Note: the PDK is modified. The flow below ran on IHP SG13G2 with a modified .lib file, in which the cells' delays, pin capacitances and power were randomly rescaled. The results are therefore not those of the original IHP SG13G2. The other PDK files (.lef, .gds, wire RC) are unchanged.

## src/rtl/fire_pkg.sv

```systemverilog
// Shared definitions for the fire2/fire3 expand-3x3 datapath: scheduler states
// and the output feature-map geometry reused by the datapath timers.
package fire_pkg;

    localparam int FIRE_WOUT = 64;
    localparam int FIRE_PIX  = FIRE_WOUT ** 2;

    typedef enum logic [2:0] {
        ST_IDLE = 3'd0,
        ST_RUN2 = 3'd1,
        ST_ACK2 = 3'd2,
        ST_GAP  = 3'd3,
        ST_RUN3 = 3'd4,
        ST_ACK3 = 3'd5,
        ST_FIN  = 3'd6
    } sched_state_e;

endpackage

```

## src/rtl/pixel_wr_counter.sv

```systemverilog
// Saturating per-layer pixel counter turning datapath sample strobes into
// registered output-RAM write strobes and addresses.
module pixel_wr_counter
    import fire_pkg::*;
#(
    parameter int PIX = FIRE_PIX
) (
    input  logic                    clk,
    input  logic                    rst,
    input  logic                    clear,
    input  logic                    active,
    input  logic                    layer3,
    input  logic                    sample,
    output logic                    full,
    output logic                    wr_en_2,
    output logic                    wr_en_3,
    output logic [$clog2(PIX)-1:0]  wr_addr
);

    localparam int AW = $clog2(PIX);
    localparam int CW = AW + 1;

    logic [CW-1:0] cnt_q, cnt_d;
    logic          wr_en_2_q, wr_en_2_d;
    logic          wr_en_3_q, wr_en_3_d;
    logic [AW-1:0] wr_addr_q, wr_addr_d;

    // The datapath emits one trailing sample per layer; at the saturated count it is dropped.
    always_comb begin
        cnt_d     = cnt_q;
        wr_en_2_d = 1'b0;
        wr_en_3_d = 1'b0;
        wr_addr_d = wr_addr_q;
        if (clear) begin
            cnt_d = '0;
        end else if (active && sample && (cnt_q < CW'(PIX))) begin
            cnt_d     = cnt_q + CW'(1);
            wr_en_2_d = ~layer3;
            wr_en_3_d = layer3;
            wr_addr_d = cnt_q[AW-1:0];
        end
    end

    always_ff @(posedge clk) begin
        if (rst) begin
            cnt_q     <= '0;
            wr_en_2_q <= 1'b0;
            wr_en_3_q <= 1'b0;
            wr_addr_q <= '0;
        end else begin
            cnt_q     <= cnt_d;
            wr_en_2_q <= wr_en_2_d;
            wr_en_3_q <= wr_en_3_d;
            wr_addr_q <= wr_addr_d;
        end
    end

    // Includes a sample accepted this cycle, so a finish coinciding with the last pixel is not early.
    assign full    = (cnt_d == CW'(PIX));
    assign wr_en_2 = wr_en_2_q;
    assign wr_en_3 = wr_en_3_q;
    assign wr_addr = wr_addr_q;

endmodule

```

## src/rtl/fire_expand3_scheduler.sv

```systemverilog
// Runs fire2 then fire3 on the shared expand-3x3 datapath, closing each layer's
// finish/ram_feedback handshake, with a per-layer watchdog and sticky error.
module fire_expand3_scheduler
    import fire_pkg::*;
#(
    parameter int WOUT       = FIRE_WOUT,
    parameter int GAP_CYCLES = 4,
    parameter int MAX_CYCLES = 2 ** 22
) (
    input  logic                          clk,
    input  logic                          rst,
    input  logic                          start,
    input  logic                          fire2_expand_3_finish,
    input  logic                          fire3_expand_3_finish,
    input  logic                          sample,
    output logic                          fire2_expand_3_en,
    output logic                          fire3_expand_3_en,
    output logic                          ram_feedback_2,
    output logic                          ram_feedback_3,
    output logic                          wr_en_2,
    output logic                          wr_en_3,
    output logic [$clog2(WOUT**2)-1:0]    wr_addr,
    output logic                          busy,
    output logic                          done,
    output logic                          error
);

    localparam int PIX = WOUT ** 2;
    localparam int WDW = $clog2(MAX_CYCLES + 1);
    localparam int GW  = $clog2(GAP_CYCLES + 1);

    sched_state_e   state_q, state_d;
    logic [WDW-1:0] wd_q, wd_d;
    logic [GW-1:0]  gap_q, gap_d;
    logic           error_q, error_d;

    logic cnt_clear;
    logic cnt_active;
    logic cnt_layer3;
    logic cnt_full;

    pixel_wr_counter #(.PIX(PIX)) u_pixel_wr_counter (
        .clk     (clk),
        .rst     (rst),
        .clear   (cnt_clear),
        .active  (cnt_active),
        .layer3  (cnt_layer3),
        .sample  (sample),
        .full    (cnt_full),
        .wr_en_2 (wr_en_2),
        .wr_en_3 (wr_en_3),
        .wr_addr (wr_addr)
    );

    // Watchdog and gap counters default to zero, so each RUN entry starts a fresh count.
    always_comb begin
        state_d           = state_q;
        wd_d              = '0;
        gap_d             = '0;
        error_d           = error_q;
        cnt_clear         = 1'b0;
        cnt_active        = 1'b0;
        cnt_layer3        = 1'b0;
        fire2_expand_3_en = 1'b0;
        fire3_expand_3_en = 1'b0;
        ram_feedback_2    = 1'b0;
        ram_feedback_3    = 1'b0;
        done              = 1'b0;
        busy              = 1'b1;
        case (state_q)
            ST_IDLE: begin
                busy = 1'b0;
                if (start) begin
                    state_d   = ST_RUN2;
                    cnt_clear = 1'b1;
                    error_d   = 1'b0;
                end
            end
            ST_RUN2: begin
                fire2_expand_3_en = 1'b1;
                cnt_active        = 1'b1;
                wd_d              = wd_q + WDW'(1);
                if (fire2_expand_3_finish) begin
                    if (!cnt_full) error_d = 1'b1;
                    state_d = ST_ACK2;
                end else if (wd_q == WDW'(MAX_CYCLES - 1)) begin
                    error_d = 1'b1;
                    state_d = ST_FIN;
                end
            end
            ST_ACK2: begin
                fire2_expand_3_en = 1'b1;
                ram_feedback_2    = 1'b1;
                state_d           = ST_GAP;
            end
            ST_GAP: begin
                cnt_clear = 1'b1;
                gap_d     = gap_q + GW'(1);
                if (gap_q == GW'(GAP_CYCLES - 1)) state_d = ST_RUN3;
            end
            ST_RUN3: begin
                fire3_expand_3_en = 1'b1;
                cnt_active        = 1'b1;
                cnt_layer3        = 1'b1;
                wd_d              = wd_q + WDW'(1);
                if (fire3_expand_3_finish) begin
                    if (!cnt_full) error_d = 1'b1;
                    state_d = ST_ACK3;
                end else if (wd_q == WDW'(MAX_CYCLES - 1)) begin
                    error_d = 1'b1;
                    state_d = ST_FIN;
                end
            end
            ST_ACK3: begin
                fire3_expand_3_en = 1'b1;
                ram_feedback_3    = 1'b1;
                state_d           = ST_FIN;
            end
            ST_FIN: begin
                // busy drops together with the done pulse so the sequencer sees one edge.
                done    = 1'b1;
                busy    = 1'b0;
                state_d = ST_IDLE;
            end
            default: begin
                state_d = ST_IDLE;
            end
        endcase
    end

    always_ff @(posedge clk) begin
        if (rst) begin
            state_q <= ST_IDLE;
            wd_q    <= '0;
            gap_q   <= '0;
            error_q <= 1'b0;
        end else begin
            state_q <= state_d;
            wd_q    <= wd_d;
            gap_q   <= gap_d;
            error_q <= error_d;
        end
    end

    assign error = error_q;

endmodule

```

## config.mk

```make
export PLATFORM = ihp-sg13g2
export DESIGN_NAME = fire_expand3_scheduler
export DESIGN_NICKNAME = d
export VERILOG_FILES = /design/src/rtl/fire_pkg.sv /design/src/rtl/pixel_wr_counter.sv /design/src/rtl/fire_expand3_scheduler.sv
export SDC_FILE = /design/constraint.sdc
export NUM_CORES = 1
export LEC_CHECK = 0
export BUFFER_PORTS_ARGS = -buffer_cell sg13g2_buf_2
export CORE_AREA = 18 18 118 121
export CTS_CLUSTER_DIAMETER = 120
export DETAILED_ROUTE_END_ITERATION = 7
export DIE_AREA = 0 0 136 139
export HOLD_SLACK_MARGIN = 0.06
export LIB_FILES = /design/modified/sg13g2_stdcell_typ_1p20V_25C.lib
export PLACE_DENSITY = 0.87
export RECOVER_POWER = 50
export SYNTH_ARGS = -nofsm -noshare
export SYNTH_HDL_FRONTEND = slang
export SYNTH_SLANG_ARGS = --single-unit
```

## constraint.sdc

```tcl
create_clock -name clk -period 1.5 [get_ports clk]
set_input_delay 0 -clock clk [delete_from_list [all_inputs] [get_ports clk]]
set_output_delay 0 -clock clk [all_outputs]
set_load 0.05 [all_outputs]
```

## ihp-sg13g2_excerpts/config.mk

```make
# Excerpt of ihp-sg13g2/config.mk
# The design's config.mk overrides what is set with ?=.
export DONT_USE_CELLS += \
sg13g2_lgcp_1 \
sg13g2_sighold \
sg13g2_slgcp_1 \
sg13g2_dfrbp_2
export CORE_MARGIN ?= 17.5
export PLACE_DENSITY ?= 0.65
export MIN_ROUTING_LAYER    ?= Metal2
export MAX_ROUTING_LAYER    ?= Metal5
```

## ihp-sg13g2_excerpts/tech.lef

```lef
# Excerpt of ihp-sg13g2/lef/sg13g2_tech.lef
LAYER Metal1
  TYPE ROUTING ;
  DIRECTION HORIZONTAL ;
  PITCH 0.42 ;
  WIDTH 0.16 ;
END Metal1
LAYER Metal2
  TYPE ROUTING ;
  DIRECTION VERTICAL ;
  PITCH 0.48 ;
  WIDTH 0.20 ;
END Metal2
LAYER Metal3
  TYPE ROUTING ;
  DIRECTION HORIZONTAL ;
  PITCH 0.42 ;
  WIDTH 0.20 ;
END Metal3
LAYER Metal4
  TYPE ROUTING ;
  DIRECTION VERTICAL ;
  PITCH 0.48 ;
  WIDTH 0.20 ;
END Metal4
LAYER Metal5
  TYPE ROUTING ;
  DIRECTION HORIZONTAL ;
  PITCH 0.42 ;
  WIDTH 0.20 ;
END Metal5
# Excerpt of ihp-sg13g2/lef/sg13g2_stdcell.lef
SITE CoreSite
  CLASS CORE ;
  SIZE 0.48 BY 3.78 ;
END CoreSite
```

## ihp-sg13g2_excerpts/setRC.tcl

```tcl
# Excerpt of ihp-sg13g2/setRC.tcl
# Resistance in kohm and capacitance in pF, per um of wire. Final timing uses extracted values instead.
set_layer_rc -layer Metal2 -resistance 2.53519E-03 -capacitance 1.69121E-04
set_layer_rc -layer Metal3 -resistance 1.54329E-03 -capacitance 1.82832E-04
set_layer_rc -layer Metal4 -resistance 6.31424E-04 -capacitance 1.66454E-04
set_layer_rc -layer Metal5 -resistance 6.84051E-04 -capacitance 8.57431E-05
set_wire_rc -signal -resistance 2.07259E-03 -capacitance 1.73072E-04
set_wire_rc -clock -resistance 2.48603E-03 -capacitance 1.44812E-04
```

## ihp-sg13g2_excerpts/modified/cells.lib

```liberty
/* modified .lib (not the original values) */
/* Excerpt of the modified library that the flow read. Cells: for some kinds of gate, the type with
   the most total area after synthesis of the first run. Some cells of the worst setup path after
   synthesis of the first run are included. Delay tables are given for some arcs of that path, cut
   to the rows and columns near its slews and loads. Where several tables fit an arc's edges, the
   slowest sets its delay; tables that set no delay on this path are left out. The other tables are
   samples, cut to their first index points. Other cells, attributes and tables are omitted. */
/* /design/modified/sg13g2_stdcell_typ_1p20V_25C.lib (modified) */
library (sg13g2_stdcell_typ_1p20V_25C) {
  delay_model : table_lookup;
  capacitive_load_unit (1,pf);
  leakage_power_unit : "1pW";
  time_unit : "1ns";
  voltage_unit : "1V";
  nom_voltage : 1.2;
  power_lut_template (POWER_7x7ds1) {
    variable_1 : input_transition_time;
    variable_2 : total_output_net_capacitance;
  }
  lu_table_template (TIMING_DELAY_7x7ds1) {
    variable_1 : input_net_transition;
    variable_2 : total_output_net_capacitance;
  }
  power_lut_template (passive_POWER_7x1ds1) {
    variable_1 : input_transition_time;
  }
  cell (sg13g2_a21oi_1) {
    area : 9.072;
    cell_leakage_power : 83.5682;
    pin (Y) {
      direction : "output";
      function : "!((A1*A2)+B1)";
    }
    pin (A1) {
      direction : "input";
      capacitance : 0.00319476;
    }
    pin (A2) {
      direction : "input";
      capacitance : 0.00323246;
    }
    pin (B1) {
      direction : "input";
      capacitance : 0.00305099;
    }
  }
  cell (sg13g2_a221oi_1) {
    area : 14.5152;
    pin (Y) {
      direction : "output";
      function : "!((A1*A2)+(B1*B2)+C1)";
      timing () {
        related_pin : "B1";
        timing_sense : negative_unate;
        timing_type : combinational;
        when : "(A1 * !A2 * B2 * !C1)";
        cell_rise (TIMING_DELAY_7x7ds1) {
          index_1 ("0.0186, 0.0966, 0.174");
          index_2 ("0.001, 0.0234, 0.039");
          values ( \
            "0.0839833, 0.260684, 0.381733", \
            "0.107452, 0.286836, 0.40841", \
            "0.124596, 0.309687, 0.431566" \
          );
        }
      }
    }
    pin (A1) {
      direction : "input";
      capacitance : 0.00314454;
    }
    pin (A2) {
      direction : "input";
      capacitance : 0.00318262;
    }
    pin (B1) {
      direction : "input";
      capacitance : 0.0031;
    }
    pin (B2) {
      direction : "input";
      capacitance : 0.00320183;
    }
    pin (C1) {
      direction : "input";
      capacitance : 0.00302725;
    }
  }
  cell (sg13g2_and4_1) {
    area : 14.5152;
    cell_leakage_power : 153.428;
    pin (X) {
      direction : "output";
      function : "(A*B*C*D)";
      timing () {
        related_pin : "B";
        timing_sense : positive_unate;
        timing_type : combinational;
        cell_rise (TIMING_DELAY_7x7ds1) {
          index_1 ("0.0186, 0.0966, 0.174");
          index_2 ("0.001, 0.0234");
          values ( \
            "0.108446, 0.179177", \
            "0.133489, 0.204463", \
            "0.153476, 0.225692" \
          );
        }
      }
    }
    pin (A) {
      direction : "input";
      capacitance : 0.00199061;
    }
    pin (B) {
      direction : "input";
      capacitance : 0.00209646;
    }
    pin (C) {
      direction : "input";
      capacitance : 0.0020926;
    }
    pin (D) {
      direction : "input";
      capacitance : 0.00209929;
    }
  }
  cell (sg13g2_buf_1) {
    area : 7.2576;
    cell_leakage_power : 97.079;
    pin (X) {
      direction : "output";
      function : "A";
    }
    pin (A) {
      direction : "input";
      capacitance : 0.00230866;
    }
  }
  cell (sg13g2_buf_8) {
    area : 23.5872;
    pin (X) {
      direction : "output";
      function : "A";
      timing () {
        related_pin : "A";
        timing_sense : positive_unate;
        timing_type : combinational;
        cell_rise (TIMING_DELAY_7x7ds1) {
          index_1 ("0.0186, 0.0966");
          index_2 ("0.001, 0.1872");
          values ( \
            "0.0748663, 0.172473", \
            "0.125529, 0.224711" \
          );
        }
      }
    }
    pin (A) {
      direction : "input";
      capacitance : 0.0087371;
    }
  }
  cell (sg13g2_dfrbpq_1) {
    area : 48.9888;
    cell_leakage_power : 571.778;
    pin (Q) {
      direction : "output";
      function : "IQ";
      timing () {
        related_pin : "CLK";
        timing_sense : non_unate;
        timing_type : rising_edge;
        cell_rise (TIMING_DELAY_7x7ds1) {
          index_1 ("0.0186, 0.0966");
          index_2 ("0.001, 0.0234");
          values ( \
            "0.192264, 0.272514", \
            "0.238476, 0.319433" \
          );
        }
      }
    }
    pin (CLK) {
      direction : "input";
      capacitance : 0.00213265;
      internal_power () {
        rise_power (passive_POWER_7x1ds1) {
          index_1 ("0.0186, 0.0966");
          values ( \
            "0.010384, 0.0100209" \
          );
        }
      }
    }
    pin (D) {
      direction : "input";
      capacitance : 0.00109311;
    }
    pin (RESET_B) {
      direction : "input";
      capacitance : 0.00391673;
    }
    ff (IQ,IQN) {
      clear : "RESET_B'";
      clocked_on : "CLK";
      next_state : "D";
    }
  }
  cell (sg13g2_inv_1) {
    area : 5.4432;
    cell_leakage_power : 54.1828;
    pin (Y) {
      direction : "output";
      function : "!(A)";
      timing () {
        related_pin : "A";
        timing_sense : negative_unate;
        timing_type : combinational;
        cell_rise (TIMING_DELAY_7x7ds1) {
          index_1 ("0.0186, 0.0966");
          index_2 ("0.001, 0.0234, 0.039");
          values ( \
            "0.0166574, 0.0687665, 0.103791", \
            "0.0322651, 0.103177, 0.139597" \
          );
        }
      }
    }
    pin (A) {
      direction : "input";
      capacitance : 0.00255203;
    }
  }
  cell (sg13g2_mux2_1) {
    area : 18.144;
    cell_leakage_power : 214.315;
    pin (X) {
      direction : "output";
      function : "(!S*A0)+(S*A1)";
      timing () {
        related_pin : "A0";
        timing_sense : positive_unate;
        timing_type : combinational;
        cell_rise (TIMING_DELAY_7x7ds1) {
          index_1 ("0.0186, 0.0966, 0.174");
          index_2 ("0.001, 0.0234");
          values ( \
            "0.0653205, 0.123709", \
            "0.0946831, 0.153347", \
            "0.114664, 0.174066" \
          );
        }
      }
    }
    pin (A0) {
      direction : "input";
      capacitance : 0.00241908;
    }
    pin (A1) {
      direction : "input";
      capacitance : 0.00250961;
    }
    pin (S) {
      direction : "input";
      capacitance : 0.00439377;
    }
  }
  cell (sg13g2_nand2_1) {
    area : 7.2576;
    cell_leakage_power : 105.619;
    pin (Y) {
      direction : "output";
      function : "!(A*B)";
      internal_power () {
        related_pin : "B";
        rise_power (POWER_7x7ds1) {
          index_1 ("0.0186, 0.0966");
          index_2 ("0.001, 0.0234, 0.039");
          values ( \
            "0.00172634, 0.00185691, 0.00183506", \
            "0.00159133, 0.00173643, 0.00174103" \
          );
        }
      }
    }
    pin (A) {
      direction : "input";
      capacitance : 0.00251076;
    }
    pin (B) {
      direction : "input";
      capacitance : 0.00259096;
    }
  }
  cell (sg13g2_nand4_1) {
    area : 10.8864;
    pin (Y) {
      direction : "output";
      function : "!(A*B*C*D)";
      timing () {
        related_pin : "C";
        timing_sense : negative_unate;
        timing_type : combinational;
        cell_fall (TIMING_DELAY_7x7ds1) {
          index_1 ("0.0186, 0.0966");
          index_2 ("0.001, 0.0234, 0.039");
          values ( \
            "0.0673112, 0.218547, 0.322678", \
            "0.089114, 0.244037, 0.348522" \
          );
        }
      }
    }
    pin (A) {
      direction : "input";
      capacitance : 0.0024978;
    }
    pin (B) {
      direction : "input";
      capacitance : 0.002619;
    }
    pin (C) {
      direction : "input";
      capacitance : 0.00263529;
    }
    pin (D) {
      direction : "input";
      capacitance : 0.00260943;
    }
  }
  cell (sg13g2_nor2_1) {
    area : 7.2576;
    cell_leakage_power : 52.2418;
    pin (Y) {
      direction : "output";
      function : "!(A+B)";
      internal_power () {
        related_pin : "B";
        rise_power (POWER_7x7ds1) {
          index_1 ("0.0186, 0.0966, 0.174");
          index_2 ("0.001, 0.0234");
          values ( \
            "0.0031776, 0.00377194", \
            "0.00305894, 0.00341162", \
            "0.00327814, 0.00338016" \
          );
        }
      }
    }
    pin (A) {
      direction : "input";
      capacitance : 0.00252376;
    }
    pin (B) {
      direction : "input";
      capacitance : 0.00242282;
    }
  }
  cell (sg13g2_nor3_2) {
    area : 16.3296;
    pin (Y) {
      direction : "output";
      function : "!(A+B+C)";
      timing () {
        related_pin : "C";
        timing_sense : negative_unate;
        timing_type : combinational;
        cell_rise (TIMING_DELAY_7x7ds1) {
          index_1 ("0.0186, 0.0966, 0.174");
          index_2 ("0.001, 0.0468");
          values ( \
            "0.0425941, 0.233244", \
            "0.0639652, 0.260212", \
            "0.0770878, 0.288372" \
          );
        }
      }
    }
    pin (A) {
      direction : "input";
      capacitance : 0.00478054;
    }
    pin (B) {
      direction : "input";
      capacitance : 0.00477399;
    }
    pin (C) {
      direction : "input";
      capacitance : 0.00462464;
    }
  }
  cell (sg13g2_o21ai_1) {
    area : 9.072;
    cell_leakage_power : 136.771;
    pin (Y) {
      direction : "output";
      function : "!((A1+A2)*B1)";
      timing () {
        related_pin : "A2";
        timing_sense : negative_unate;
        timing_type : combinational;
        cell_fall (TIMING_DELAY_7x7ds1) {
          index_1 ("0.0186, 0.0966");
          index_2 ("0.001, 0.0234");
          values ( \
            "0.0357834, 0.121642", \
            "0.0569347, 0.153554" \
          );
        }
      }
    }
    pin (A1) {
      direction : "input";
      capacitance : 0.00360756;
    }
    pin (A2) {
      direction : "input";
      capacitance : 0.00357444;
    }
    pin (B1) {
      direction : "input";
      capacitance : 0.0034343;
    }
  }
  cell (sg13g2_or3_1) {
    area : 12.7008;
    cell_leakage_power : 112.169;
    pin (X) {
      direction : "output";
      function : "(A+B+C)";
      timing () {
        related_pin : "A";
        timing_sense : positive_unate;
        timing_type : combinational;
        cell_rise (TIMING_DELAY_7x7ds1) {
          index_1 ("0.0186, 0.0966, 0.174");
          index_2 ("0.001, 0.0234");
          values ( \
            "0.0497084, 0.101792", \
            "0.0811903, 0.133577", \
            "0.102594, 0.155822" \
          );
        }
      }
    }
    pin (A) {
      direction : "input";
      capacitance : 0.00215321;
    }
    pin (B) {
      direction : "input";
      capacitance : 0.00209793;
    }
    pin (C) {
      direction : "input";
      capacitance : 0.00199456;
    }
  }
  cell (sg13g2_tiehi) {
    area : 7.2576;
    cell_leakage_power : 59.2274;
    pin (L_HI) {
      direction : "output";
      function : "1";
    }
  }
  cell (sg13g2_xor2_1) {
    area : 14.5152;
    cell_leakage_power : 234.718;
    pin (X) {
      direction : "output";
      function : "(A^B)";
      timing () {
        related_pin : "A";
        timing_sense : non_unate;
        timing_type : combinational;
        cell_rise (TIMING_DELAY_7x7ds1) {
          index_1 ("0.0186, 0.0966");
          index_2 ("0.001, 0.0234, 0.039");
          values ( \
            "0.0651861, 0.21164, 0.311947", \
            "0.096947, 0.248381, 0.349014" \
          );
        }
      }
    }
    pin (A) {
      direction : "input";
      capacitance : 0.00453876;
    }
    pin (B) {
      direction : "input";
      capacitance : 0.00405713;
    }
  }
}
```

# results with the modified .lib
# ---- Word-level counts from Yosys, hierarchy flattened
# Index checks and enable logic that the tools add are counted.
dict set report word_totals {
  register_bits 57
  elab_cells 66
  input_bits 6
  output_inout_bits 21
}
dict set report op_classes {
  eq_ne 11
  n_lt_le_gt_ge 1
  n_reduce_logical 14
  mux 24
  bitwise_logic 5
  n_addsub 3
}
# op n
set op_table {}
lappend op_table {{$mux 13} 2}
lappend op_table {{$add 23x1->23 const B} 1}
lappend op_table {{$eq 23x22->1 const B} 1}
lappend op_table {{$pmux 3 s6} 1}
lappend op_table {{$mux 3} 5}
lappend op_table {{$mux 1} 14}
lappend op_table {{$add 13x1->13 const B} 1}
lappend op_table {{$eq 13x13->1 const B} 1}
lappend op_table {{$lt 13x13->1 const B} 1}
lappend op_table {{$reduce_or 2->1} 6}
lappend op_table {{$eq 3x2->1 const B} 3}
lappend op_table {{$eq 3x3->1 const B} 3}
lappend op_table {{$reduce_and 2->1} 3}
lappend op_table {{$not 1->1} 5}
lappend op_table {{$ne 2x2->1 const B} 2}
lappend op_table {{$add 3x1->3 const B} 1}
lappend op_table {{$eq 3x1->1 const B} 1}
lappend op_table {{$logic_not 3->1} 1}
lappend op_table {{$pmux 1 s3} 1}
lappend op_table {{$reduce_bool 3->1} 1}
lappend op_table {{$reduce_or 3->1} 1}
lappend op_table {{$logic_and 1x1->1} 2}
lappend op_table {{$pmux 1 s2} 1}

# ---- Longest topological paths before layout
# Gate-level depths: netlist of the first run.
dict set report depth {
  ltp_word 11
  ltp_mapped 9
  mapped_depth_nobuf 6
}

# ---- By module
# Synthesis of the first run repeated with hierarchy kept, for this count alone.
dict set report hier_totals {
  cells_unflattened 322
  area_unflattened_um2 5316.1
}
# module cells_per_inst n_inst area_each_um2
set by_module_without_submodules {}
lappend by_module_without_submodules {fire_expand3_scheduler 187 1 2957.4}
lappend by_module_without_submodules {pixel_wr_counter 135 1 2358.7}

# ---- Worst setup path before layout of the first run
# Ideal clock, no wire load.
dict set report synth_path {
  path_type {reg2reg}
  startpoint {reg wd_q[0]}
  endpoint {reg error_q, in the netlist error}
  n_path_buf 3
  t_required_ns 1.336
  period_less_slack_ns 1.377
  t_arrival_ns 1.213
  setup_ns 0.164
  path_slack_ns 0.123
  stages_incl_launch_ff 10
  cell_sequence {dfrbpq_1 -> and4_1 -> buf_8 -> and4_1 -> buf_8 -> nand4_1 -> buf_4 -> nor3_2 -> o21ai_1 -> a221oi_1}
}
dict set report synth_via {
  elab_chain_len 4
  elab_cells_between_ends 5
  cone_classes {eq/ne (1); mux (4)}
}
# element line_no
set synth_rtl {}
lappend synth_rtl {{start, declared} fire_expand3_scheduler.sv:33} ;# logic [WDW-1:0] wd_q, wd_d;
lappend synth_rtl {{start signal, assigned} fire_expand3_scheduler.sv:139} ;# wd_q <= wd_d;
lappend synth_rtl {{$eq 23x22->1 *} {fire_expand3_scheduler.sv:86, fire_expand3_scheduler.sv:109}}
lappend synth_rtl {{$mux 1 *} n/a}
lappend synth_rtl {{$mux 1 (on tied branches)} n/a}
lappend synth_rtl {{$pmux 1 s3 *} n/a}
lappend synth_rtl {{end signal, assigned} fire_expand3_scheduler.sv:141} ;# error_q <= error_d;
lappend synth_rtl {{end, declared} fire_expand3_scheduler.sv:35} ;# logic error_q, error_d;
# Every way passes the cells marked *; elsewhere a longest branch is shown, timed or not.
# A chain may end at the register's enable or synchronous reset.

# ---- Final worst setup path of the first run
dict set report layout_path {
  startpoint {reg state_q[1]}
  endpoint {out busy}
}
dict set report layout_via {
  elab_chain_len 3
  elab_cells_between_ends 4
  cone_classes {eq/ne (1); mux (1); reduce/logical (2)}
}
# element line_no
set layout_rtl {}
lappend layout_rtl {{start, declared} fire_expand3_scheduler.sv:32} ;# sched_state_e state_q, state_d;
lappend layout_rtl {{start signal, assigned} fire_expand3_scheduler.sv:138} ;# state_q <= state_d;
lappend layout_rtl {{$eq 3x3->1 / $logic_not 3->1 (equally long branches)} fire_expand3_scheduler.sv:70} ;# case (state_q)
lappend layout_rtl {{$reduce_or 2->1 (no line) *} n/a}
lappend layout_rtl {{$mux 1 *} fire_expand3_scheduler.sv:70}
lappend layout_rtl {{end, declared} fire_expand3_scheduler.sv:23} ;# output logic busy,
# Marked as above.

# ---- Cells and area after synthesis of the first run, for the excerpt's cell types
# cell_type n area_um2
set synth_cells_by_type {}
lappend synth_cells_by_type {dfrbpq_1 57 2792.4}
lappend synth_cells_by_type {nor2_1 52 377.4}
lappend synth_cells_by_type {nand2_1 42 304.8}
lappend synth_cells_by_type {xor2_1 21 304.8}
lappend synth_cells_by_type {a21oi_1 19 172.4}
lappend synth_cells_by_type {buf_1 13 94.3}
lappend synth_cells_by_type {nand4_1 7 76.2}
lappend synth_cells_by_type {and4_1 5 72.6}
lappend synth_cells_by_type {o21ai_1 6 54.4}
lappend synth_cells_by_type {inv_1 9 49.0}
lappend synth_cells_by_type {buf_8 2 47.2}
lappend synth_cells_by_type {a221oi_1 3 43.5}
lappend synth_cells_by_type {or3_1 3 38.1}
lappend synth_cells_by_type {mux2_1 1 18.1}
lappend synth_cells_by_type {nor3_2 1 16.3}
lappend synth_cells_by_type {tiehi 1 7.3}
lappend synth_cells_by_type {{other types (15)} 62 716.6}
lappend synth_cells_by_type {{all cells} 304 5185.4}

# ---- Slew, load and delay along the worst setup path after synthesis of the first run
# Ideal clock, no wire load.
dict set report synth_path_start {
  path_type {reg2reg}
  launch_clock_arrival_ns 0.0000
}
# cell_type pins edges in_slew_ns output_load_pF arc_delay_ns
set synth_arcs {}
lappend synth_arcs {dfrbpq_1 {CLK to Q} {rise to rise} 0.0000 0.0141 0.2280}
lappend synth_arcs {and4_1 {B to X} {rise to rise} 0.0828 0.0089 0.1540}
lappend synth_arcs {buf_8 {A to X} {rise to rise} 0.0524 0.0143 0.1038}
lappend synth_arcs {and4_1 {C to X} {rise to rise} 0.0299 0.0089 0.1437}
lappend synth_arcs {buf_8 {A to X} {rise to rise} 0.0525 0.0252 0.1096}
lappend synth_arcs {nand4_1 {C to Y} {rise to fall} 0.0369 0.0036 0.0902}
lappend synth_arcs {buf_4 {A to X} {fall to fall} 0.0714 0.0224 0.1376}
lappend synth_arcs {nor3_2 {C to Y} {fall to rise} 0.0449 0.0085 0.0815}
lappend synth_arcs {o21ai_1 {A2 to Y} {rise to fall} 0.0934 0.0031 0.0651}
lappend synth_arcs {a221oi_1 {B1 to Y} {fall to rise} 0.0680 0.0011 0.0995}
dict set report synth_path_end {
  t_arrival_ns 1.2131
  t_required_ns 1.3359
  path_slack_ns 0.1228
}

# results with the modified .lib
==> metrics list, run 1 <==
* Status: complete, but fails checks
- Failing checks: max-fanout violations
- The worst hold path begins at rst.
- CTS Root Buffer Type: buf_4
- In the layout the commonest cells are tiehi (57), dfrbpq_1 (54), nor2_1 (51), nand2_1 (42), buf_1 (34).
* Slew Limit Headroom: 87.5%
- Data arrives at the worst endpoint at 1.42 ns.
- Post-route DRC violation count: 0
* Final Slew Violations: 0
- Largest net degree at the start of global routing: 17
* Number of nets with antenna violations after detailed routing: 0
- Die height: 139 um
* Transition time of the tightest slew-check pin: 0.314 ns
- For this design the ratio of total power to cell area is 581 nW/um2.
- Routed length on Metal3: 2.97 mm
- Starting density of the core: between 50 and 60%
- Once placement finished, the instance area stood at 5800 um2.
- For this run, the number of standard cells in the final layout without fillers is 417.
* Required time of the critical path: 1.50 ns
- HPWL after detailed placement: 6.23 mm
* Routed wire per std cell: between 20 and 25 um
* Count of vias placed by the detailed router: ~2300
- The smallest clock period supported by the final layout is computed as 1.42 ns.
* Post-route standard cell area excluding fillers: roughly 6400 um2
* Min Hold Slack: 0.258 ns
- For this block, wires on Metal2 add up to 4.97 mm.
- Number of max-fanout violations in the final report: 1
* RSZ-0062 raised after global routing: true
- In the synthesized netlist, the number of instances is just over 300.
* GP Congestion: about 0.45
- Synth unique cells: 31
- Global-route wire length before repair: 14.2 mm
- STA classifies the critical path endpoint as an output port.
* Top metal layer carrying routed signals: Metal4
- Layout-stage area growth over the synthesis result: 22.5%
* Number of antenna violations at the first check in global routing: 0
- The post-route netlist has 10.3% of its cells at a drive strength greater than 1.
* Maximum net fanout on the critical path: 7
- From left edge to right edge, the die measures 136 um.
- The first detailed-routing pass took 4 iterations.
- After clock tree synthesis, the clock-pin slew on the worst setup and hold paths is 0.04 ns.
* Start-to-end type of the worst setup path: reg2out
- Worst setup startpoint: state_q[1]$_SDFFE_PP0P_
* Number of H-tree levels: 4
- The region available for standard cell placement spans 10100 um2.
- Total grt overflow: 0
- Inserted Diodes: 0
- At the end of the flow, the number of nets in the layout was ~420.
* #FFs+latches synth: 57
- Clock buffer count from CTS: 17
* Boundary pin count: 27
- The worst path uses a little over nine tenths of the clock period.
- For this run, the register share of the synthesized area comes to a little over half.
* Number of tapcells: 0
- Final setup violating endpoints: 0
- Mean instance size in the synthesized netlist: 17.1 um2
- Cell area after synthesis: 5190 um2
- TritonCTS built the clock tree.
* Number of port buffers: 26
- Number of warning messages in the yosys log: 1
* Number of placement rows: 27
- Full die area: around 19000 um2
- Summed over all nets, wire length on Metal4 after detailed routing comes to 421 um.
* Startpoint type of the worst setup path: register
- Hold violation total from the final report: 0
* Leakage power of the design: roughly 0.27 uW
- Max-cap violations in this run came to 0.
* Vias in the first global route: 2361
- Total number of clock tree sinks: 57
- After detailed routing, the total wire length is 8.37 mm.
- Highest achievable clock rate: 704 MHz
- For the final database, setup skew stands at 0.00346 ns.
- In this run, placement finished with an instance count of roughly 390.
- The clock passes through at most 2 buffers.
- Worst hold path class: in2reg
- Dividing the detail-routed via count by the number of cells gives 5.48.
- R2r startpoint: wd_q[0]$_SDFF_PP0_
* Maximum ir drop on the vdd rail: 0.00459 V
* Most frequent standard cell in the layout excluding fill and tap cells: tiehi
- Global routing used 6.71% of the available tracks across all layers.
- The first routing iteration left 170 violations.
* Filler cell count in the final layout: 540
* Later-pin clock latency in the skew report: 0.47 ns
==> flip-flops by register name, summed over array words and instances, names as in the netlist <==
| name | count |
|---|---|
| u_pixel_wr_counter.wr_en_2 | 1 |
| gap_q | 3 |
| u_pixel_wr_counter.wr_addr | 12 |
| state_q | 3 |
| u_pixel_wr_counter.wr_en_3 | 1 |
| wd_q | 23 |
| u_pixel_wr_counter.cnt_q | 13 |
| error | 1 |
==> kinds of logic after synthesis <==
family          count (synthesis)  share of synthesized area (%)
simple gates                  150                           25.0
other cells                     1                          0.140
flops                          57                           53.9
compound gates                 33                           6.33
buf+inv                        25                           3.95
mux                             1                          0.350
xor+xnor                       37                           10.4
==> final cells by class <==
class                   instances  area (um2)  share of cell area (%)
flip-flops and latches         57        2800                    44.0
multi-input cells             221        2190                    34.5
repair buffers                 49         457                    7.20
clock buffers                  24         443                    6.97
tie cells                      57         414                    6.51
inverters                       9        49.0                   0.771
==> per-layer routing <==
layer   vias up  track usage [%]
Metal5        -                0
Metal4        0            0.411
Metal3       66             8.85
Metal2      993             18.6
Metal1     1225                -
==> power breakdown <==
part	switching [uW]	internal, uW
Combinational	171	124
Clock	408	1010
Sequential	19.6	1950
==> synth_stat cells <==
| cell type | n | area, um2 |
|---|---|---|
| buf_8 | 2 | 47.2 |
| nand2b_1 | 4 | 36.3 |
| a221oi_1 | 3 | 43.5 |
| nand3b_1 | 1 | 12.7 |
| nand2_1 | 42 | 305 |
| and2_1 | 6 | 54.4 |
| nor4_1 | 5 | 54.4 |
| nand3_1 | 11 | 99.8 |
| nor3_1 | 5 | 45.4 |
| nor2b_1 | 2 | 18.1 |
| mux2_1 | 1 | 18.1 |
| and4_1 | 5 | 72.6 |
| nand4_1 | 7 | 76.2 |
| nor2_1 | 52 | 377 |
| dfrbpq_1 | 57 | 2790 |
| or4_2 | 1 | 16.3 |
| xnor2_1 | 16 | 232 |
| buf_4 | 1 | 14.5 |
| and3_1 | 1 | 12.7 |
| nor4_2 | 2 | 43.5 |
| nor3_2 | 1 | 16.3 |
| xor2_1 | 21 | 305 |
| or2_1 | 2 | 18.1 |
| tiehi | 1 | 7.26 |
| inv_1 | 9 | 49.0 |
| buf_1 | 13 | 94.3 |
| or3_1 | 3 | 38.1 |
| a21o_1 | 2 | 25.4 |
| a22oi_1 | 3 | 32.5 |
| a21oi_1 | 19 | 172 |
| o21ai_1 | 6 | 54.4 |
==> stage by stage <==
step / setup WS, ns / total power [uW] / utilization (%) / TNS, ns
floorplan: 0.123 / 2190 / - / 0
global placement: 0.179 / 2260 / 57.2 / 0
detailed placement: 0.100 / 2260 / 57.2 / 0
CTS: 0.0238 / 3700 / 62.5 / 0
finish: 0.0790 / 3690 / 62.6 / 0
global route: -0.00119 / 3820 / 62.6 / -0.00119
==> critical path, cell delays in order, from the launching register on <==
cell and delay (ns):
dfrbpq_2 0.30, buf_8 0.15, buf_1 0.17, or2_1 0.09
a21o_1 0.09, buf_4 0.16
==> worst paths after layout <==
path / depth (start not counted) / endpoint / slack [ns]
worst max-delay path: 5 / busy / 0.08
worst min-delay path: 3 / state_q[0]$_SDFFE_PP0P_ / 0.26
worst max register to register: 7 / wd_q[20]$_SDFF_PP0_ / 0.10
worst min register to register: 1 / gap_q[0]$_SDFF_PP0_ / 0.32
==> repair_timing <==
item,in CTS,in global routing
hold buffers,5,0
resized for setup,4,7
setup endpoints to repair,4,19
setup buffers,0,2
pin swaps,0,0
endpoints found under the hold margin,30,0
No activity file was read; power rests on OpenSTA's default activity.
==> run 2, diff against run 1 <==
==> constraint.sdc (replaced) <==
create_clock -name clk -period 1.5 [get_ports clk]
set_input_delay 0.225 -clock clk [delete_from_list [all_inputs] [get_ports clk]]
set_output_delay 0.225 -clock clk [all_outputs]
set_load 0.05 [all_outputs]
# results with the modified .lib
==> run 2 against run 1 <==
  * The run still ends with max-fanout violations unresolved
  * Maximum frequency fell by 2.6%
  * Die area did not move
  * Largest power group unchanged
  * Via count up 2.2%
  * Sequential share of layout area shrank 1.6 points
==> metrics list, run 2 (synthesis gave the netlist of run 1 again) <==
- Maximum net fanout on the critical path: 8
* Global-route wire length before repair: 13.6 mm
* Total grt overflow: 0
- Of the available clock period, the critical path in the final layout requires between 90% and 100%.
- Failing checks: max-fanout violations
- Number of nets with antenna violations after detailed routing: 0
- Including well taps, the total number of placed cells is 388.
- Status: complete, but fails checks
- Pwr per Cell Area: 572 nW/um2
- Worst Clk Skew: 0.00370 ns
- RSZ-0062 raised after global routing: true
- Counting instances, the worst hold path has a depth of 4.
- Number of DRC markers after the initial detailed-route iteration: 188
- STA classifies the critical path endpoint as a register.
- The post-route netlist has between 15 and 20% of its cells at a drive strength greater than 1.
- The number of hold violations in the final report is 0.
* Worst-case hold path end point: error$_SDFFE_PP0P_
* Total global-route track usage: 6.52%
* Routed length on Metal3: ~3.3 mm
- Overall power of the completed layout: between 3000 and 4000 uW
- Start-to-end type of the worst setup path: reg2reg
* Maximum ir drop on the vdd rail: 0.0105 V
- Entering global routing, the biggest net connects 17 pins.
- In this run the cell area measured after placement is 5810 um2.
* Depth of the most critical reg-to-reg path: 6
* CTS Root Buffer Type: buf_4
- Post-CTS clock slew at the launch and capture registers of the worst setup and hold paths: roughly 0.050 ns
* Total number of clock tree sinks: 57
* Post-route standard cell area excluding fillers: between 6000 and 7000 um2
- Number of max-fanout violations in the final report: 1
- The number of global-route vias before repair came to ~2300.
* Final Worst Setup Slack: 0.0412 ns
- The congestion estimate from routability-driven global placement came to 0.453.
- R2r startpoint: state_q[2]$_SDFFE_PP0P_
* Routed wire per std cell: 20.2 um
- Final Slew Violations: 0
- FF-to-FF setup slack: 0.04 ns
- In this run the number of H-tree levels came out at 4.
- Count of placed standard cells in the final layout, fillers left out: 426
- Routed length on Metal2: 4.97 mm
* Final critical-path required period: 1.46 ns
* Startpoint type of the worst setup path: register
- Number of placement rows: 27
* Die height: approximately 140 um
- Worst hold start: fire3_expand_3_finish
* Worst hold path class: in2reg
* Starting density of the core: 51.1%
- Buffers inserted during clock tree synthesis total 17.
- Crit Reg-Reg Endpoint: u_pixel_wr_counter.wr_addr[10]$_SDFFE_PP0P_
- The total area inside the core boundary comes to just over 10000 um2.
- Post-route DRC violation count: 0
- CP arrival: roughly 1.8 ns
- Number of port buffers: 26
* Count of vias placed by the detailed router: between 2000 and 2500
- The initial antenna violation count came to 0.
- Initial DRT Pass Iterations: 4
- The library cell used most frequently in the layout, excluding fill and tap cells, is tiehi.
* Post-Place Setup Slack: 0.113 ns
- CTS tree: done
- Headroom to the max-slew limit came out at 86.5%.
- Boundary pin count: 27
* Via-per-instance ratio: 5.48
* HPWL after detailed placement: 5.95 mm
- The clock reaches the later pin of the worst-skew pair after 0.46 ns.
- Full die area: 18900 um2
- Counting along the longest clock path gives a buffer depth of 2.
- Final setup violating endpoints: 0
* Flip-flop count of the largest register after layout: 23
- Commonest cells after routing, fill and taps aside: tiehi (57), dfrbpq_1 (54), nor2_1 (49), nand2_1 (42), buf_1 (26)
* Leakage power of the design: between 0.2 and 0.3 uW
* Worst setup startpoint: state_q[2]$_SDFFE_PP0P_
- Layout-stage area growth over the synthesis result: 27.2%
- At the pin with the least slew margin, the transition time is 0.339 ns.
- 0 antenna diodes ended up in the layout.
* Highest achievable clock rate: 686 MHz
- After detailed routing, the total wire length is 8.61 mm.
- At the end of the flow, the number of nets in the layout was approximately 430.
* Number of tapcells: 0
- Die width: between 100 and 150 um
* Metal4 routed wirelength: 376 um
- Max-cap check violation count: 0
* Required time of the critical path: 1.81 ns
- Ranked by flip-flop count, first place goes to wd_q.
[run 2: worst max path at each step]
| stage | slack, ns | cells after the start | endpoint |
|---|---|---|---|
| 5_1_grt | -0.04 | 6 | u_pixel_wr_counter.wr_addr[6]$_SDFFE_PP0P_ |
| 4_1_cts | 0.004 | 4 | fire3_expand_3_en |
| 6_report | 0.04 | 6 | u_pixel_wr_counter.wr_addr[10]$_SDFFE_PP0P_ |
| 2_1_floorplan | 0.12 | 9 | error$_SDFFE_PP0P_ |
| 3_5_place_dp | 0.11 | 7 | error$_SDFFE_PP0P_ |
| 3_3_place_gp | 0.18 | 6 | error$_SDFFE_PP0P_ |
[run 2: per-stage QoR]
step | utilization, % | hold WS [ns] | TNS (ns)
floorplan | - | 0.293 | 0
global placement | 57.3 | 0.305 | 0
detailed placement | 57.3 | 0.309 | 0
CTS | 63.6 | 0.0780 | 0
global route | 65.0 | 0.0744 | -0.248
finish | 65.0 | 0.0914 | 0
[run 2: area by class of cell]
type / count / area (um2)
fillers: 472 / 3550
flip-flops and latches: 57 / 2800
multi-input cells: 221 / 2200
repair buffers: 58 / 693
clock buffers: 24 / 443
tie cells: 57 / 414
inverters: 9 / 50.8
[run 2: worst max-delay path, cell delays in order (launching register included)]
cell	delay, ns
dfrbpq_2	0.28
buf_1	0.16
xnor2_1	0.16
nor3_1	0.31
buf_2	0.28
nand2_1	0.07
a21oi_1	0.06
[run 2: what timing repair did]
item | in CTS | in global routing
pin swaps | 0 | 4
setup endpoints to repair | 6 | 17
hold buffers | 4 | 0
hold endpoints to repair | 9 | 0
resized for setup | 24 | 9
setup buffers | 1 | 9
[run 2: layer usage]
metal | global-route usage [%] | part of all wire [%] | vias to the layer above
Metal1 | - | - | 1242
Metal4 | 0 | 4.4 | 0
Metal5 | 0 | 0 | -
Metal2 | 17.8 | 58 | 1027
Metal3 | 9.10 | 38 | 66
[run 2: power breakdown]
| part | internal (uW) | switching [uW] |
|---|---|---|
| clock | 1010 | 407 |
| sequential | 1950 | 13.3 |
| combinational | 189 | 197 |
==> run 3, diff against run 2 <==
--- a/config.mk
+++ b/config.mk
@@ -6,13 +6,14 @@
 export NUM_CORES = 1
 export LEC_CHECK = 0
 export BUFFER_PORTS_ARGS = -buffer_cell sg13g2_buf_2
-export CORE_AREA = 18 18 118 121
+export CORE_AREA = 18 18 117 120
+export CTS_BUF_LIST = sg13g2_buf_2
 export CTS_CLUSTER_DIAMETER = 120
 export DETAILED_ROUTE_END_ITERATION = 7
-export DIE_AREA = 0 0 136 139
+export DIE_AREA = 0 0 135 138
 export HOLD_SLACK_MARGIN = 0.06
 export LIB_FILES = /design/modified/sg13g2_stdcell_typ_1p20V_25C.lib
-export PLACE_DENSITY = 0.87
+export PLACE_DENSITY = 0.88
 export RECOVER_POWER = 50
 export SYNTH_ARGS = -nofsm -noshare
 export SYNTH_HDL_FRONTEND = slang
# results with the modified .lib
==> run 3 against run 2 <==
  * The run still ends with max-fanout violations unresolved
  * Register-to-register slack better by 0.07 ns
  * Clock skew up 0.0093 ns
  * Global-route usage shrank 0.33 points
  * Wire length fell by 6.9%
  * Die area is 1.4% lower
  * Via count shrank 3.9%
  * Clock power decreased by 59%
  * First-iteration DRC count grew 0.53%
  * Highest routed layer unchanged
==> metrics list, run 3 (synthesis gave the netlist of run 1 again) <==
- Status: complete, but fails checks
- The final reports fail on max-fanout violations.
- Die height: 138 um
- More flip-flops sit in one register than any other, and that register is wd_q.
- Internal power of the cells: 2380 uW
- In the final design database the tool counted approximately 420 nets.
- CTS Root Buffer Type: buf_2
- Sequential group share of total power: 67.7%
- For this run, the top clock speed supported by timing is 697 MHz.
* Number of placement rows: 26
- Cells after DPL: 388
* Slew Limit Headroom: 89.4%
* Hold violation total from the final report: 0
- Total global-route track usage: roughly 6.2%
- FF+latch area: 2800 um2
- Switch share: 17.6%
- Max-cap check violation count: 0
* Worst Clk Skew: between 0.01 and 0.015 ns
- The floorplan step set the die width to 135 um.
- The clock network burns 20.3% of the power.
- Portion of total power attributed to combinational logic: 12.1%
* Inserted Diodes: 0
- Total grt overflow: 0
- In this run the standard cell core region covers 9670 um2.
* Worst hold path class: in2reg
- Summed over all cells, the static leakage comes to 0.247 uW.
* Filler cell count in the final layout: ~480
- The max-slew violation total from the final report came to 0.
* Post-route standard cell area excluding fillers: 6250 um2
* Start-to-end type of the worst setup path: reg2out
- Final critical-path required period: 1.44 ns
* Overall power of the completed layout: roughly 2900 uW
- Sort of element at the end of the critical path: output port
* Largest buffer count on any clock path: 2
- After layout, the worst setup slack is 0.0646 ns.
- For this design, the sink count on the clock tree is 57.
* Number of nets with antenna violations after detailed routing: 0
- For the pin with the worst max-slew slack, the measured transition is 0.267 ns.
- After detailed routing, the number of remaining DRC violations is 0.
- Total length of routed wires: about 8.0 mm
- The initial antenna violation count is 0.
- The later pin in the worst-skew pair is clocked with a latency of 0.43 ns.
* Routed wire per std cell: between 15 and 20 um
* Maximum net fanout on the critical path: 8
- The initial utilization of the core area, before any placement, comes to 53.6%.
- The max-fanout violation count was 1.
- Global-route wire length before repair: 13.2 mm
* Via-per-instance ratio: between 5 and 6
- The analysis attributes to net switching a power of slightly above 500 uW.
- For the worst setup path, the data arrival time is around 1.2 ns.
- The die covers around 19000 um2.
- Counting the buffers created by CTS gives 17.
* GP Congestion: around 0.48
- Leaving out fill and tap cells, the most frequent cells in the layout are tiehi (57), dfrbpq_1 (54), nor2_1 (49), nand2_1 (42), buf_2 (40).
- Timing analysis after detailed placement gives a worst setup slack of 0.0887 ns.
- Maximum ir drop on the vdd rail: ~0.0031 V
- Power spread over the standard cell area amounts to 463 nW/um2.
- STA classifies the critical path startpoint as a register.
- The first detailed-routing pass took 4 iterations.
- In this run, the number of DRC markers left after iteration 0 of detailed routing was 189.
* Number of port buffers: 26
* Final setup violating endpoints: 0
* Number of tapcells: 0
- The library cell used most frequently in the layout, excluding fill and tap cells, is tiehi.
* CTS tree: done
- Required time of the critical path: 1.27 ns
- Adding up every negative setup slack in the final design gives 0 ns.
- Clock-pin slew was measured on the worst setup and hold paths at 0.07 ns.
- Detailed placement ended at an HPWL of around 5.9 mm.
* Flip-flop count of the largest register after layout: 23
* Proportion of layout cells with a drive suffix above 1: roughly 15%
* Count of vias placed by the detailed router: 2243
- Post-DP Area: roughly 5800 um2
* Vias in the first global route: 2229
- Number of H-tree levels: 4
- Entering global routing, the biggest net connects 17 pins.
- Count of placed standard cells in the final layout, fillers left out: 422
- Summing all multi-input logic gate instances after layout gives 2200 um2.
- Boundary pin count: 27
- RSZ-0062 raised after global routing: true
- Period Utilization, post-route: 95.7%
- Relative to the synthesized area, the layout overhead comes to 20.6%.
[run 3: cell types whose count changed in the layout (fill, tap and decap cells not counted), sizes merged]
cell | before | now
inv | 9 | 16
dlygate4sd3 | 4 | 3
buf | 78 | 68
[run 3: stage by stage]
| stage | utilization [%] | hold WS (ns) |
|---|---|---|
| 2_1_floorplan | - | 0.293 |
| 3_3_place_gp | 60.1 | 0.306 |
| 3_5_place_dp | 60.1 | 0.307 |
| 4_1_cts | 63.3 | 0.0839 |
| 5_1_grt | 64.7 | 0.0852 |
| 6_report | 64.7 | 0.104 |
[run 3: area by class of cell]
cell class | count | area share [%]
Clock buffer | 17 | 2.47
Inverter | 9 | 0.784
Tie cell | 57 | 6.62
Multi-Input combinational cell | 221 | 35.2
Clock inverter | 7 | 0.609
Sequential cell | 57 | 44.7
Timing Repair Buffer | 54 | 9.55
[run 3: critical path: stages, from the launching register on]
cell	delay, ns
dfrbpq_2	0.25
buf_8	0.12
buf_8	0.11
xnor2_1	0.11
nor2_2	0.07
buf_8	0.13
[run 3: what timing repair did]
action                                  CTS  global route
hold buffers                              2             1
endpoints found under the setup margin    6            16
setup buffers                             0             7
gates resized for setup                  16             7
endpoints found under the hold margin     5             1
pin swaps                                 0             1
[run 3: path summary, 6_finish.rpt]
kind,start,end,slack (ns),depth (start not counted)
max,state_q[0]$_SDFFE_PP0P_,fire2_expand_3_en,0.06,5
min,start,error$_SDFFE_PP0P_,0.10,4
max reg2reg,wd_q[0]$_SDFF_PP0_,error$_SDFFE_PP0P_,0.11,7
min reg2reg,gap_q[0]$_SDFF_PP0_,gap_q[0]$_SDFF_PP0_,0.33,1
[run 3: layer usage]
| layer | vias to the layer above | routed length [um] | share of wire, % | global-route usage, % |
|---|---|---|---|---|
| Metal5 | - | 0 | 0 | 0 |
| Metal4 | 0 | 219 | 2.7 | 0 |
| Metal3 | 57 | 3030 | 38 | 8.78 |
| Metal2 | 958 | 4760 | 59 | 16.8 |
| Metal1 | 1228 | - | - | - |
[run 3: power groups by stage]
stage | registers [uW] | logic [uW] | clock network, uW
after floorplan | 1990 | 197 | 0
after global placement | 1990 | 271 | 0
after detailed placement | 1990 | 275 | 0
after CTS | 1960 | 318 | 603
after global routing | 1950 | 381 | 671
final | 1960 | 349 | 586
